**src/rtl/cordic_rotate_seq.sv**
```systemverilog
// Iterative CORDIC rotation engine: one micro-rotation per clock, raw (non gain-compensated)
// result held under a valid/ready handshake until the consumer takes it.
module cordic_rotate_seq #(
    parameter int WIDTH = 16,
    parameter int ITER  = 16,
    parameter int GUARD = 2
) (
    input  logic             clk,
    input  logic             rst,
    input  logic             in_valid,
    output logic             in_ready,
    input  logic [WIDTH-1:0] x,
    input  logic [WIDTH-1:0] y,
    input  logic [WIDTH-1:0] angle,
    output logic             out_valid,
    input  logic             out_ready,
    output logic [WIDTH-1:0] x_out,
    output logic [WIDTH-1:0] y_out,
    output logic [WIDTH-1:0] angle_out,
    output logic             busy
);

    localparam int IW = WIDTH + GUARD;
    localparam int CW = (ITER > 1) ? $clog2(ITER) : 1;

    typedef enum logic [1:0] {
        ST_IDLE = 2'd0,
        ST_RUN  = 2'd1,
        ST_DONE = 2'd2
    } state_t;

    state_t                 state_r;
    state_t                 state_nxt_s;
    logic signed [IW-1:0]   xr_r;
    logic signed [IW-1:0]   yr_r;
    logic [WIDTH-1:0]       zr_r;
    logic [CW-1:0]          step_r;

    logic signed [IW-1:0]   xs_s;
    logic signed [IW-1:0]   ys_s;
    logic signed [IW-1:0]   x_nxt_s;
    logic signed [IW-1:0]   y_nxt_s;
    logic [WIDTH-1:0]       z_nxt_s;
    logic [WIDTH-1:0]       atan_s;
    logic                   d_pos_s;
    logic                   last_step_s;

    // atan(2^-i) in binary-angle units of a 16-bit angle word (0x4000 = 90 deg)
    function automatic logic [15:0] atan_lut(input logic [3:0] idx);
        logic [15:0] v;
        case (idx)
            4'd0:    v = 16'h2000;
            4'd1:    v = 16'h12E4;
            4'd2:    v = 16'h09FB;
            4'd3:    v = 16'h0511;
            4'd4:    v = 16'h028B;
            4'd5:    v = 16'h0146;
            4'd6:    v = 16'h00A3;
            4'd7:    v = 16'h0051;
            4'd8:    v = 16'h0029;
            4'd9:    v = 16'h0014;
            4'd10:   v = 16'h000A;
            4'd11:   v = 16'h0005;
            4'd12:   v = 16'h0003;
            4'd13:   v = 16'h0001;
            4'd14:   v = 16'h0001;
            4'd15:   v = 16'h0000;
            default: v = 16'h0000;
        endcase
        return v;
    endfunction

    // Clamp the guarded datapath value into the signed WIDTH-bit output range
    function automatic logic [WIDTH-1:0] sat_w(input logic signed [IW-1:0] v);
        logic [WIDTH-1:0] r;
        if ((&v[IW-1:WIDTH-1]) || !(|v[IW-1:WIDTH-1])) begin
            r = v[WIDTH-1:0];
        end else if (v[IW-1]) begin
            r = {1'b1, {(WIDTH-1){1'b0}}};
        end else begin
            r = {1'b0, {(WIDTH-1){1'b1}}};
        end
        return r;
    endfunction

    // One micro-rotation; zr == 0 rotates in the positive direction
    always_comb begin
        d_pos_s     = ~zr_r[WIDTH-1];
        xs_s        = xr_r >>> step_r;
        ys_s        = yr_r >>> step_r;
        atan_s      = WIDTH'(atan_lut(4'(step_r)));
        last_step_s = (step_r == CW'(ITER - 1));
        if (d_pos_s) begin
            x_nxt_s = xr_r - ys_s;
            y_nxt_s = yr_r + xs_s;
            z_nxt_s = zr_r - atan_s;
        end else begin
            x_nxt_s = xr_r + ys_s;
            y_nxt_s = yr_r - xs_s;
            z_nxt_s = zr_r + atan_s;
        end
    end

    // State register
    always_ff @(posedge clk) begin
        if (rst) begin
            state_r <= ST_IDLE;
        end else begin
            state_r <= state_nxt_s;
        end
    end

    // Next-state logic
    always_comb begin
        state_nxt_s = state_r;
        case (state_r)
            ST_IDLE: begin
                if (in_valid) begin
                    state_nxt_s = ST_RUN;
                end else begin
                    state_nxt_s = ST_IDLE;
                end
            end
            ST_RUN: begin
                if (last_step_s) begin
                    state_nxt_s = ST_DONE;
                end else begin
                    state_nxt_s = ST_RUN;
                end
            end
            ST_DONE: begin
                if (out_ready) begin
                    state_nxt_s = ST_IDLE;
                end else begin
                    state_nxt_s = ST_DONE;
                end
            end
            default: state_nxt_s = ST_IDLE;
        endcase
    end

    // Handshake and status decode
    always_comb begin
        in_ready  = 1'b0;
        out_valid = 1'b0;
        busy      = 1'b0;
        case (state_r)
            ST_IDLE: in_ready = 1'b1;
            ST_RUN:  busy = 1'b1;
            ST_DONE: begin
                out_valid = 1'b1;
                busy      = 1'b1;
            end
            default: in_ready = 1'b0;
        endcase
    end

    // Operand capture, iteration registers and held result
    always_ff @(posedge clk) begin
        if (rst) begin
            xr_r      <= '0;
            yr_r      <= '0;
            zr_r      <= '0;
            step_r    <= '0;
            x_out     <= '0;
            y_out     <= '0;
            angle_out <= '0;
        end else begin
            case (state_r)
                ST_IDLE: begin
                    if (in_valid) begin
                        xr_r   <= {{GUARD{x[WIDTH-1]}}, x};
                        yr_r   <= {{GUARD{y[WIDTH-1]}}, y};
                        zr_r   <= angle;
                        step_r <= '0;
                    end
                end
                ST_RUN: begin
                    xr_r   <= x_nxt_s;
                    yr_r   <= y_nxt_s;
                    zr_r   <= z_nxt_s;
                    step_r <= step_r + CW'(1);
                    if (last_step_s) begin
                        x_out     <= sat_w(x_nxt_s);
                        y_out     <= sat_w(y_nxt_s);
                        angle_out <= z_nxt_s;
                    end
                end
                default: begin
                    step_r <= step_r;
                end
            endcase
        end
    end

endmodule

```
**config.mk**
```make
export PLATFORM = ihp-sg13g2
export DESIGN_NAME = cordic_rotate_seq
export DESIGN_NICKNAME = d
export VERILOG_FILES = /design/src/rtl/cordic_rotate_seq.sv
export SDC_FILE = /design/constraint.sdc
export NUM_CORES = 1
export LEC_CHECK = 0
export BUFFER_PORTS_ARGS = -buffer_cell sg13g2_buf_1
export CAP_MARGIN = 20
export CORE_ASPECT_RATIO = 0.9
export CORE_MARGIN = 22
export CORE_UTILIZATION = 63
export CTS_CLUSTER_DIAMETER = 50
export DETAILED_ROUTE_END_ITERATION = 8
export GPL_TIMING_DRIVEN = 0
export PLACE_DENSITY_LB_ADDON = 0.05
export SETUP_SLACK_MARGIN = 0.05
export SLEW_MARGIN = 20
export SYNTH_ARGS = -nofsm -noshare
export SYNTH_HDL_FRONTEND = slang
export SYNTH_SLANG_ARGS = --single-unit
```
**constraint.sdc**
```tcl
create_clock -name clk -period 4.46 [get_ports clk]
set_clock_uncertainty 0.05 [all_clocks]
set_input_delay 0.892 -clock clk [delete_from_list [all_inputs] [get_ports clk]]
set_output_delay 0.892 -clock clk [all_outputs]
set_load 0.01 [all_outputs]
```
==> flow_summary_export.csv, run 1 <==
group,metric,value,unit
detailed_routing,drt_iter0_drc,1110,
pwr,combPwrFrac,50.4,%
setup_path,crit_path_top_delay_cell,"mux2_1",
placed_design,io_buffer_count,101,
die,ios,103,
synth,ys_ff_latch,120,
clock_network,numCtsBuffers,49,
setup_path,reg2reg_setup_slack,0.25,ns
clock_network,clockBufferDepth,3,
sta,tightest_slew,0.4358,ns
setup_path,max_stage_delay,0.22,ns
global_route,grt_use_total,15.12,%
clock_network,worstSkewPairLatency,0.38,ns
clock_network,numClockSinks,120,
pwr,p_sw_share,36.53,%
clock_network,cts_tree,"built",
pwr,irDropWorstVdd,0.005306,V
detailed_routing,metal4WireLength,6364,µm
setup_path,cp.required,4.65,ns
sta,period_minus_slack,4.206,ns
synth,syn_avg_cell_area,13.43,µm²
setup_path,worstPathArrival,4.40,ns
setup_path,crit_family,"simple AND/OR/NAND/NOR gates",
pwr,power.share.clock,24.1,%
detailed_routing,wl_metal2,27970,µm
clock_network,root_buffer,"buf_8",
sta,fin_hold_ws,0.2324,ns
sta,max_freq,237.8,MHz
synth,synth_warnings,1,
detailed_routing,viasPerCell,6.576,
finish,design_area,0.02656,mm²
pwr,p_seq_share,25.5,%
detailed_routing,wl_metal3,27480,µm
detailed_routing,drt_first_pass_iters,5,
pwr,powerDensity,240.0,mW/mm²
die,rows,46,
finish,syn2layout_area_growth,20.81,%
finish,fin_nets,2107,
setup_path,crit_path_start_kind,"register",
setup_path,r2r-end,"x_out[5]",
die,start_util,64.25,%
clock_network,hold_buffers,0,
detailed_routing,wl_per_cell,30.32,µm
run_status,status,"finished, violations left",
synth,netlist_area,0.02199,mm²
global_route,grt_pass1_vias,12640,
finish,post-route-util,77.62,%
sta,report.final.hold_viol_count,0,
hold_path,min_path_type,"reg2reg",
global_route,antenna_found_initial,0,
pwr,power.leakage,662.8,nW
placed_design,gp_congestion,0.5457,
die,dieArea,0.05329,mm²
detailed_routing,vias,13550,
die,core_area,0.03422,mm²
synth,synthCells,1637,
setup_path,r2r-start,"yr_r[13]",
hold_path,min_from,"angle_out[12]",
global_route,grt_remaining_overflow,0,
placed_design,place_area,0.02429,mm²
setup_path,crit_type,"reg2reg",
hold_path,hold_end,"angle_out[12]",
sta,setup_violations,0,
run,maxCapViolations,0,
setup_path,crit_path_end_kind,"register",
placed_design,place_hpwl,48640,µm
die,dieHeight,221.2,µm
setup_path,crit_fanout,8,
clock_network,cts-htree-levels,5,
setup_path,path_buf_inv,12,
pwr,internal_power,4.045,mW
sta,relSlewSlack,82.62,%
die,num_tap_cells,0,
clock_network,clk_pin_slew,0.02,ns
hold_path,min_delay_path_depth,2,
die,chipWidth,240.9,µm
sta,slew_violations,0,
setup_path,reg2reg_depth,31,
pwr,p_sw,2.328,mW
detailed_routing,ant_nets,0,
global_route,grt_max_degree,17,
synth,seq_area_frac_synth,26.74,%
finish,diodes,0,
finish,drive_gt1_share,9.607,%
sta,drv_fanout,1,
sta,fin_crit_sh,94.30,%
global_route,grt_pass1_wl,91210,µm
run_status,violations,"fanout limit",
synth,ys_types,39,
detailed_routing,route.detailed.drc,0,
detailed_routing,drt-total-wl,62480,µm
sta,rsz0062_at_grt,"yes",
==> layer usage <==
metal	vias up	global-route usage, %	share of wire [%]
Metal1	6411	-	-
Metal2	6191	35.67	45
Metal3	891	24.29	44
Metal4	60	1.733	10
Metal5	-	0.2523	1.1
==> power by group through the flow <==
stage               combinational [mW]  sequential, mW  clock, mW
global route                      3.46            1.63       1.60
CTS                               3.04            1.62       1.53
detailed placement                2.93            1.63          0
finish                            3.21            1.62       1.54
global placement                  2.79            1.63          0
floorplan                         2.28            1.63          0
==> kinds of logic (layout without fill, tap and decap cells) <==
group	Yosys count	after routing	share of synthesized area (%)
AND/OR/NAND/NOR	638	638	24.97
XOR/XNOR	132	132	8.715
AO/OA/AOI/OAI	364	364	16.68
other	1	120	0.03301
flip-flops	120	120	26.74
multiplexers	109	109	11.64
buffers and inverters	273	578	11.22
==> cell usage in the layout (no fill, tap or decap), types with 7 or more instances in the layout <==
master | netlist | routed
xor2_1 | 24 | 24
nor2b_1 | 30 | 30
and2_1 | 42 | 42
or2_1 | 25 | 25
nand2b_1 | 38 | 38
tiehi | 1 | 120
buf_8 | 10 | 47
a21o_1 | 20 | 20
nand4_1 | 24 | 24
a221oi_1 | 34 | 34
a21oi_2 | 12 | 15
inv_1 | 60 | 68
nand3b_1 | 7 | 7
nor4_1 | 13 | 11
a21oi_1 | 151 | 148
or3_1 | 11 | 11
dfrbpq_1 | 120 | 119
nand3_1 | 47 | 47
buf_16 | 5 | 26
buf_4 | 21 | 24
mux2_1 | 79 | 79
buf_2 | 48 | 64
nand2_1 | 140 | 140
a22oi_1 | 24 | 24
xnor2_1 | 108 | 108
and4_1 | 9 | 9
mux4_1 | 29 | 29
nor3_1 | 41 | 40
o21ai_1 | 123 | 123
nor2_2 | 5 | 8
buf_1 | 127 | 347
or4_1 | 9 | 9
nor2_1 | 186 | 183
==> sequential cells by signal, summed over array words and instances (netlist names) <==
register / flops
angle_out: 16
atan_s: 14
state_r: 2
step_r: 4
x_out: 16
xr_r: 18
y_out: 16
yr_r: 18
zr_r: 16
==> synthesized netlist by cell type <==
library cell,instances,area (µm²)
buf_2,48,435.5
xor2_1,24,348.4
buf_1,127,921.7
mux2_1,79,1433
nor2b_1,30,272.2
o21ai_1,123,1116
mux4_1,29,1105
tiehi,1,7.258
or4_1,9,130.6
nor3_2,4,65.32
buf_16,5,226.8
nand4_1,24,261.3
a221oi_1,34,493.5
nor2b_2,1,12.70
nand3b_1,7,88.91
xnor2_1,108,1568
and2_1,42,381.0
a21oi_2,12,174.2
nor4_1,13,141.5
or2_1,25,226.8
nor2_1,186,1350
inv_1,60,326.6
nand2_1,140,1016
a21o_1,20,254.0
inv_2,2,14.52
nor3_1,41,372.0
a22oi_1,24,260.4
and3_1,4,50.80
or3_1,11,139.7
mux2_2,1,19.96
buf_4,21,304.8
and3_2,2,25.40
nand3_1,47,426.4
nor2_2,5,54.43
nand2b_1,38,344.7
and4_1,9,130.6
a21oi_1,151,1370
dfrbpq_1,120,5879
buf_8,10,235.9
==> stage by stage <==
step,TNS [ns],power [mW],cells,setup slack (ns)
final,0,6.374,2061,0.2543
after global routing,0,6.688,2061,0.007367
after CTS,0,6.196,2043,0.08049
after detailed placement,-21.37,4.564,1954,-0.8435
after global placement,0,4.424,1857,0.5885
after floorplan,0,3.905,1756,0.9572
==> worst max-delay path by stage <==
| stage | endpoint | cells past startpoint | from |
|---|---|---|---|
| finish | x_out[5] | 31 | yr_r[13] |
| global route | x_out[11] | 31 | yr_r[13] |
| detailed placement | y_out[6] | 34 | step_r[1] |
| floorplan | x_out[1] | 30 | step_r[2] |
| global placement | x_out[8] | 29 | step_r[1] |
| CTS | x_out[8] | 35 | step_r[1] |
==> repair_timing <==
item,in CTS,in global routing
gates cloned,0,0
setup buffers,32,21
gates resized for setup,24,38
endpoints found under the setup margin,42,34
pin swaps,16,21
==> worst register-to-register path, delay by kind of cell (launching register included) <==
| kind | cells | stage delay, ns |
|---|---|---|
| buffers and inverters | 12 | 1.31 |
| flip-flops | 1 | 0.17 |
| XOR/XNOR | 1 | 0.06 |
| AO/OA/AOI/OAI | 4 | 0.43 |
| multiplexers | 3 | 0.55 |
| AND/OR/NAND/NOR | 11 | 1.53 |
==> final cells by class <==
cell class | instances | area, µm²
multi-input combinational | 1243 | 13690
fill | 1514 | 7659
sequential | 120 | 5880
buffer | 211 | 2174
timing repair buffer | 248 | 2058
clock buffer | 49 | 1504
tie | 120 | 870.9
inverter | 62 | 341.1
clock inverter | 8 | 43.55
Power figures use the tool's default switching activity.
==> inputs of run 2 (changes only) <==
Settings changed: CORE_ASPECT_RATIO 0.9 to unset.
==> run 2 against run 1 <==
  * The run ends with fanout limit, setup timing unresolved
  * Critical path depth grew 13
  * Register-to-register slack worse by 0.28 ns
  * Via count rose by 0.69%
  * Hold slack lost 0.0028 ns
  * Cell area grew 1.5%
  * Fmax decreased by 6.2%
  * Sequential share of layout area decreased by 0.32 points
  * Total power grew 1.6%
  * Setup slack got worse by 0.28 ns
  * Count of clock-buffer cells in the layout did not move
==> flow_summary_export.csv, run 2 (synthesis gave the netlist of run 1 again) <==
group,metric,value,unit
sta,setup_ws,-0.02388,ns
finish,post-route-util,77.94,%
hold_path,min_path_type,"reg2reg",
sta,fin_crit_sh,100.5,%
die,start_util,63.57,%
sta,rsz0062_at_grt,"yes",
setup_path,worstPathArrival,4.68,ns
sta,fin_setup_tns,-0.02388,ns
setup_path,crit_fanout,8,
global_route,grt_max_degree,17,
global_route,grt_remaining_overflow,0,
setup_path,crit_path_end_kind,"register",
detailed_routing,dr.max_layer_used,"Metal5",
placed_design,gp_congestion,0.5549,
finish,diodes,0,
global_route,antenna_found_initial,0,
run,maxCapViolations,0,
clock_network,cts-htree-levels,5,
setup_path,max_stage_delay,0.27,ns
pwr,powerDensity,240.3,mW/mm²
die,dieHeight,230.8,µm
die,num_tap_cells,0,
finish,drive_gt1_share,9.587,%
setup_path,crit_family,"buffers and inverters",
setup_path,crit_path_start_kind,"register",
die,dieArea,0.05327,mm²
clock_network,root_buffer,"buf_8",
global_route,grt_use_total,14.93,%
die,rows,49,
global_route,grt_pass1_vias,12660,
sta,slew_violations,0,
placed_design,io_buffer_count,101,
finish,fin_cells,2107,
clock_network,hold_buffers,0,
detailed_routing,ant_nets,0,
detailed_routing,wl_metal3,27790,µm
placed_design,place_hpwl,48160,µm
pwr,finalPower,6.477,mW
pwr,power.leakage,664.0,nW
setup_path,crit_type,"reg2reg",
finish,fill_cells,1536,
die,chipWidth,230.8,µm
detailed_routing,drt-total-wl,63780,µm
sta,setup_violations,1,
detailed_routing,wl_per_cell,30.27,µm
setup_path,cp.required,4.66,ns
finish,final_common_cell,"buf_1",
sta,drv_fanout,1,
clock_network,clk_pin_slew,0.03,ns
detailed_routing,wl_metal2,28660,µm
clock_network,cts_tree,"built",
setup_path,reg2reg_depth,44,
die,core_area,0.03458,mm²
placed_design,dp_cells,1954,
detailed_routing,viasPerCell,6.477,
setup_path,r2r-end,"yr_r[9]",
finish,syn2layout_area_growth,22.60,%
hold_path,min_from,"angle_out[13]",
detailed_routing,drt_iter0_drc,1218,
hold_path,hold_end,"angle_out[13]",
finish,fin_nets,2153,
sta,period_minus_slack,4.484,ns
setup_path,reg2reg_setup_slack,-0.02,ns
sta,relSlewSlack,83.76,%
clock_network,numCtsBuffers,49,
setup_path,cpMostUsedCell,"buf_1",
clock_network,numClockSinks,120,
run_status,violations,"fanout limit, setup timing",
detailed_routing,route.detailed.drc,0,
global_route,grt_pass1_wl,91200,µm
setup_path,crit_path_top_delay_cell,"or4_1",
sta,tightest_slew,0.4072,ns
sta,report.final.hold_viol_count,0,
finish,top_regs,"xr_r (18), yr_r (18)",
run_status,status,"finished, violations left",
clock_network,worstSkewPairLatency,0.37,ns
setup_path,r2r-start,"step_r[1]",
pwr,irDropWorstVdd,0.009460,V
finish,final_cell_mix,"buf_1 (390), nor2_1 (182), a21oi_1 (150)",
clock_network,clockBufferDepth,3,
hold_path,min_delay_path_depth,2,
sta,max_freq,223.0,MHz
setup_path,path_buf_inv,30,
detailed_routing,metal4WireLength,6963,µm
detailed_routing,drt_first_pass_iters,5,
die,ios,103,
detailed_routing,vias,13650,
==> run 2: worst max-delay path by stage <==
stage                end  slack, ns  cells after the start  startpoint
6_report         yr_r[9]      -0.02                     44   step_r[1]
5_1_grt          yr_r[9]      -0.24                     44   step_r[1]
4_1_cts        y_out[11]       0.05                     35   step_r[1]
3_5_place_dp   y_out[11]      -0.87                     34   step_r[1]
3_3_place_gp   x_out[11]       0.52                     25   step_r[1]
2_1_floorplan   x_out[1]       0.96                     30   step_r[2]
==> run 2: power by group <==
part / internal (mW) / switching, mW
clock network: 1.07 / 0.480
registers: 1.60 / 0.0241
logic: 1.44 / 1.87
total: 4.10 / 2.37
==> run 2: layout make-up <==
cell class,count,area (µm²),share of cell area [%]
clock inverter,8,43.55,0.1616
timing repair buffer,294,2442,9.060
multi-input combinational,1243,13680,50.76
clock buffer,49,1504,5.580
inverter,62,341.1,1.265
tie,120,870.9,3.231
buffer,211,2190,8.125
sequential,120,5880,21.82
==> run 2: through the flow <==
stage	instance area, µm²	hold WS (ns)	worst slack (ns)
finish	26950	0.2296	-0.02388
global route	26950	0.2528	-0.2437
CTS	26090	0.2358	0.05437
detailed placement	24290	0.2288	-0.8749
global placement	23580	0.2225	0.5194
floorplan	22850	0.2373	0.9572
==> run 2: routing by layer <==
| metal | vias up | GRT usage, % |
|---|---|---|
| Metal4 | 39 | 2.296 |
| Metal2 | 6284 | 35.29 |
| Metal1 | 6494 | - |
| Metal5 | - | 0.1220 |
| Metal3 | 829 | 23.54 |
==> run 2: timing repair <==
action	in CTS	in global routing
setup buffers	26	71
setup endpoints to repair	41	34
pin swaps	6	36
gates resized for setup	23	50
==> run 2: tightest hold or removal path: cells and delay by family, from the launching register on <==
family          cells  cell delay, ns
compound gates      1            0.04
flops               1            0.17
simple gates        1            0.04
==> inputs of run 3 (changes only) <==
Settings changed: CELL_PAD_IN_SITES_DETAIL_PLACEMENT set to 0, CELL_PAD_IN_SITES_GLOBAL_PLACEMENT set to 1, CORE_MARGIN 22 to unset, CORE_UTILIZATION 63 to 49.
==> run 3 against run 2 <==
  * The flow finishes with violations (fanout limit)
  * Count of clock-buffer cells in the layout unchanged
  * Die area grew 14%
  * Non-clock buffer count decreased by 63
  * Setup slack improved by 0.25 ns
  * Cell area down 2.2%
  * Combinational power is 4% lower
  * Critical path depth down 10
  * Final cell count shrank 3.0%
  * Hold slack improved by 0.0078 ns
  * Fmax increased by 6.0%
==> flow_summary_export.csv, run 3 (synthesis gave the netlist of run 1 again) <==
group,metric,value,unit
detailed_routing,viasPerCell,6.247,
pwr,power.leakage,1234,nW
setup_path,r2r-end,"y_out[11]",
setup_path,cp.required,4.66,ns
hold_path,min_from,"angle_out[12]",
finish,drive_gt1_share,10.27,%
detailed_routing,wl_metal2,29440,µm
die,core_area,0.04391,mm²
finish,fin_nets,2090,
finish,top_regs,"xr_r (18), yr_r (18)",
hold_path,hold_end,"angle_out[12]",
sta,period_minus_slack,4.231,ns
hold_path,min_delay_path_depth,2,
detailed_routing,ant_nets,0,
pwr,irDropWorstVdd,0.01139,V
sta,setup_violations,0,
sta,fin_crit_sh,94.87,%
die,num_tap_cells,0,
global_route,grt_pass1_vias,12600,
run,maxCapViolations,0,
run_status,violations,"fanout limit",
setup_path,r2r-start,"step_r[1]",
setup_path,reg2reg_depth,34,
pwr,powerDensity,241.4,mW/mm²
placed_design,gp_congestion,0.5248,
hold_path,min_path_type,"reg2reg",
die,chipWidth,246.8,µm
placed_design,io_buffer_count,101,
die,ios,103,
die,rows,55,
global_route,grt_use_total,13.64,%
placed_design,place_hpwl,50790,µm
sta,relSlewSlack,83.17,%
setup_path,reg2reg_setup_slack,0.23,ns
global_route,grt_pass1_wl,93180,µm
global_route,antenna_found_initial,0,
finish,syn2layout_area_growth,19.89,%
setup_path,crit_path_top_delay_cell,"or4_1",
clock_network,clk_pin_slew,0.03,ns
setup_path,crit_type,"reg2reg",
detailed_routing,metal4WireLength,4250,µm
sta,max_freq,236.3,MHz
detailed_routing,drt-total-wl,63750,µm
setup_path,crit_fanout,8,
sta,drv_fanout,1,
setup_path,cpMostUsedCell,"buf_8",
finish,post-route-util,60.03,%
setup_path,crit_path_end_kind,"register",
clock_network,numCtsBuffers,49,
die,start_util,50.07,%
clock_network,clockBufferDepth,3,
detailed_routing,drt_iter0_drc,920,
sta,slew_violations,0,
clock_network,worstSkewPairLatency,0.38,ns
setup_path,max_stage_delay,0.20,ns
global_route,grt_max_degree,17,
finish,fin_cells,2044,
die,dieArea,0.06092,mm²
placed_design,dp_cells,1954,
detailed_routing,vias,12770,
clock_network,hold_buffers,0,
detailed_routing,dr.max_layer_used,"Metal5",
clock_network,root_buffer,"buf_8",
detailed_routing,wl_per_cell,31.19,µm
detailed_routing,drt_first_pass_iters,5,
die,dieHeight,246.8,µm
sta,report.final.hold_viol_count,0,
finish,final_cell_mix,"buf_1 (328), nor2_1 (182), a21oi_1 (147)",
setup_path,crit_path_start_kind,"register",
sta,tightest_slew,0.4221,ns
clock_network,numClockSinks,120,
finish,final_common_cell,"buf_1",
run_status,status,"finished, violations left",
finish,diodes,0,
detailed_routing,wl_metal3,29480,µm
clock_network,cts-htree-levels,5,
global_route,grt_remaining_overflow,0,
detailed_routing,route.detailed.drc,0,
sta,rsz0062_at_grt,"no",
clock_network,cts_tree,"built",
setup_path,worstPathArrival,4.43,ns
## run 3: cell count changes in the layout (fill, tap and decap cells not counted), sizes merged
cell | previous run | this run
buf | 554 | 491
## run 3: power breakdown
part / switching (mW) / internal, mW
Sequential: 0.0243 / 1.60
Combinational: 1.81 / 1.37
Clock: 0.492 / 1.07
Total: 2.33 / 4.03
## run 3: routing by layer
metal	global-route usage (%)	vias up
Metal5	0.3514	-
Metal2	31.29	5871
Metal3	22.58	492
Metal4	1.241	31
Metal1	-	6374
## run 3: timing repair
| action | in CTS | in global routing |
|---|---|---|
| endpoints found under the setup margin | 42 | 33 |
| setup buffers | 9 | 24 |
| gates resized for setup | 26 | 42 |
| pin swaps | 8 | 24 |
## run 3: how the worst max path moves through the flow
stage	cells after the start	start	slack, ns	end
floorplan	30	step_r[2]	0.96	x_out[1]
global placement	25	step_r[1]	0.50	x_out[9]
detailed placement	34	step_r[1]	-0.95	y_out[11]
CTS	34	step_r[1]	0.04	y_out[11]
global route	33	step_r[1]	0.02	y_out[11]
finish	34	step_r[1]	0.23	y_out[11]
## run 3: area by class of cell
| type | count | area (µm²) |
|---|---|---|
| inverter | 62 | 342.9 |
| fill | 2508 | 17550 |
| buffer | 211 | 2143 |
| tie | 120 | 870.9 |
| clock inverter | 8 | 43.55 |
| clock buffer | 49 | 1504 |
| sequential | 120 | 5880 |
| timing repair buffer | 231 | 1838 |
| multi-input combinational | 1243 | 13730 |
## run 3: worst max-delay path: cells and delay by family, from the launching register on
family                 cells  cell delay (ns)
AOI/OAI and AO/OA         10             1.16
and+or+nand+nor            9             1.29
DFF                        1             0.19
buffers and inverters     15             1.41
## run 3: stage by stage
stage	TNS (ns)	worst slack (ns)	power [mW]	hold WS [ns]	instance area (µm²)
after CTS	0	0.04161	6.229	0.2422	25990
after global routing	0	0.02491	6.704	0.2506	26360
final	0	0.2286	6.363	0.2373	26360
after detailed placement	-24.50	-0.9463	4.613	0.2349	24290
after floorplan	0	0.9572	3.905	0.2373	22850
after global placement	0	0.4959	4.516	0.2290	23580
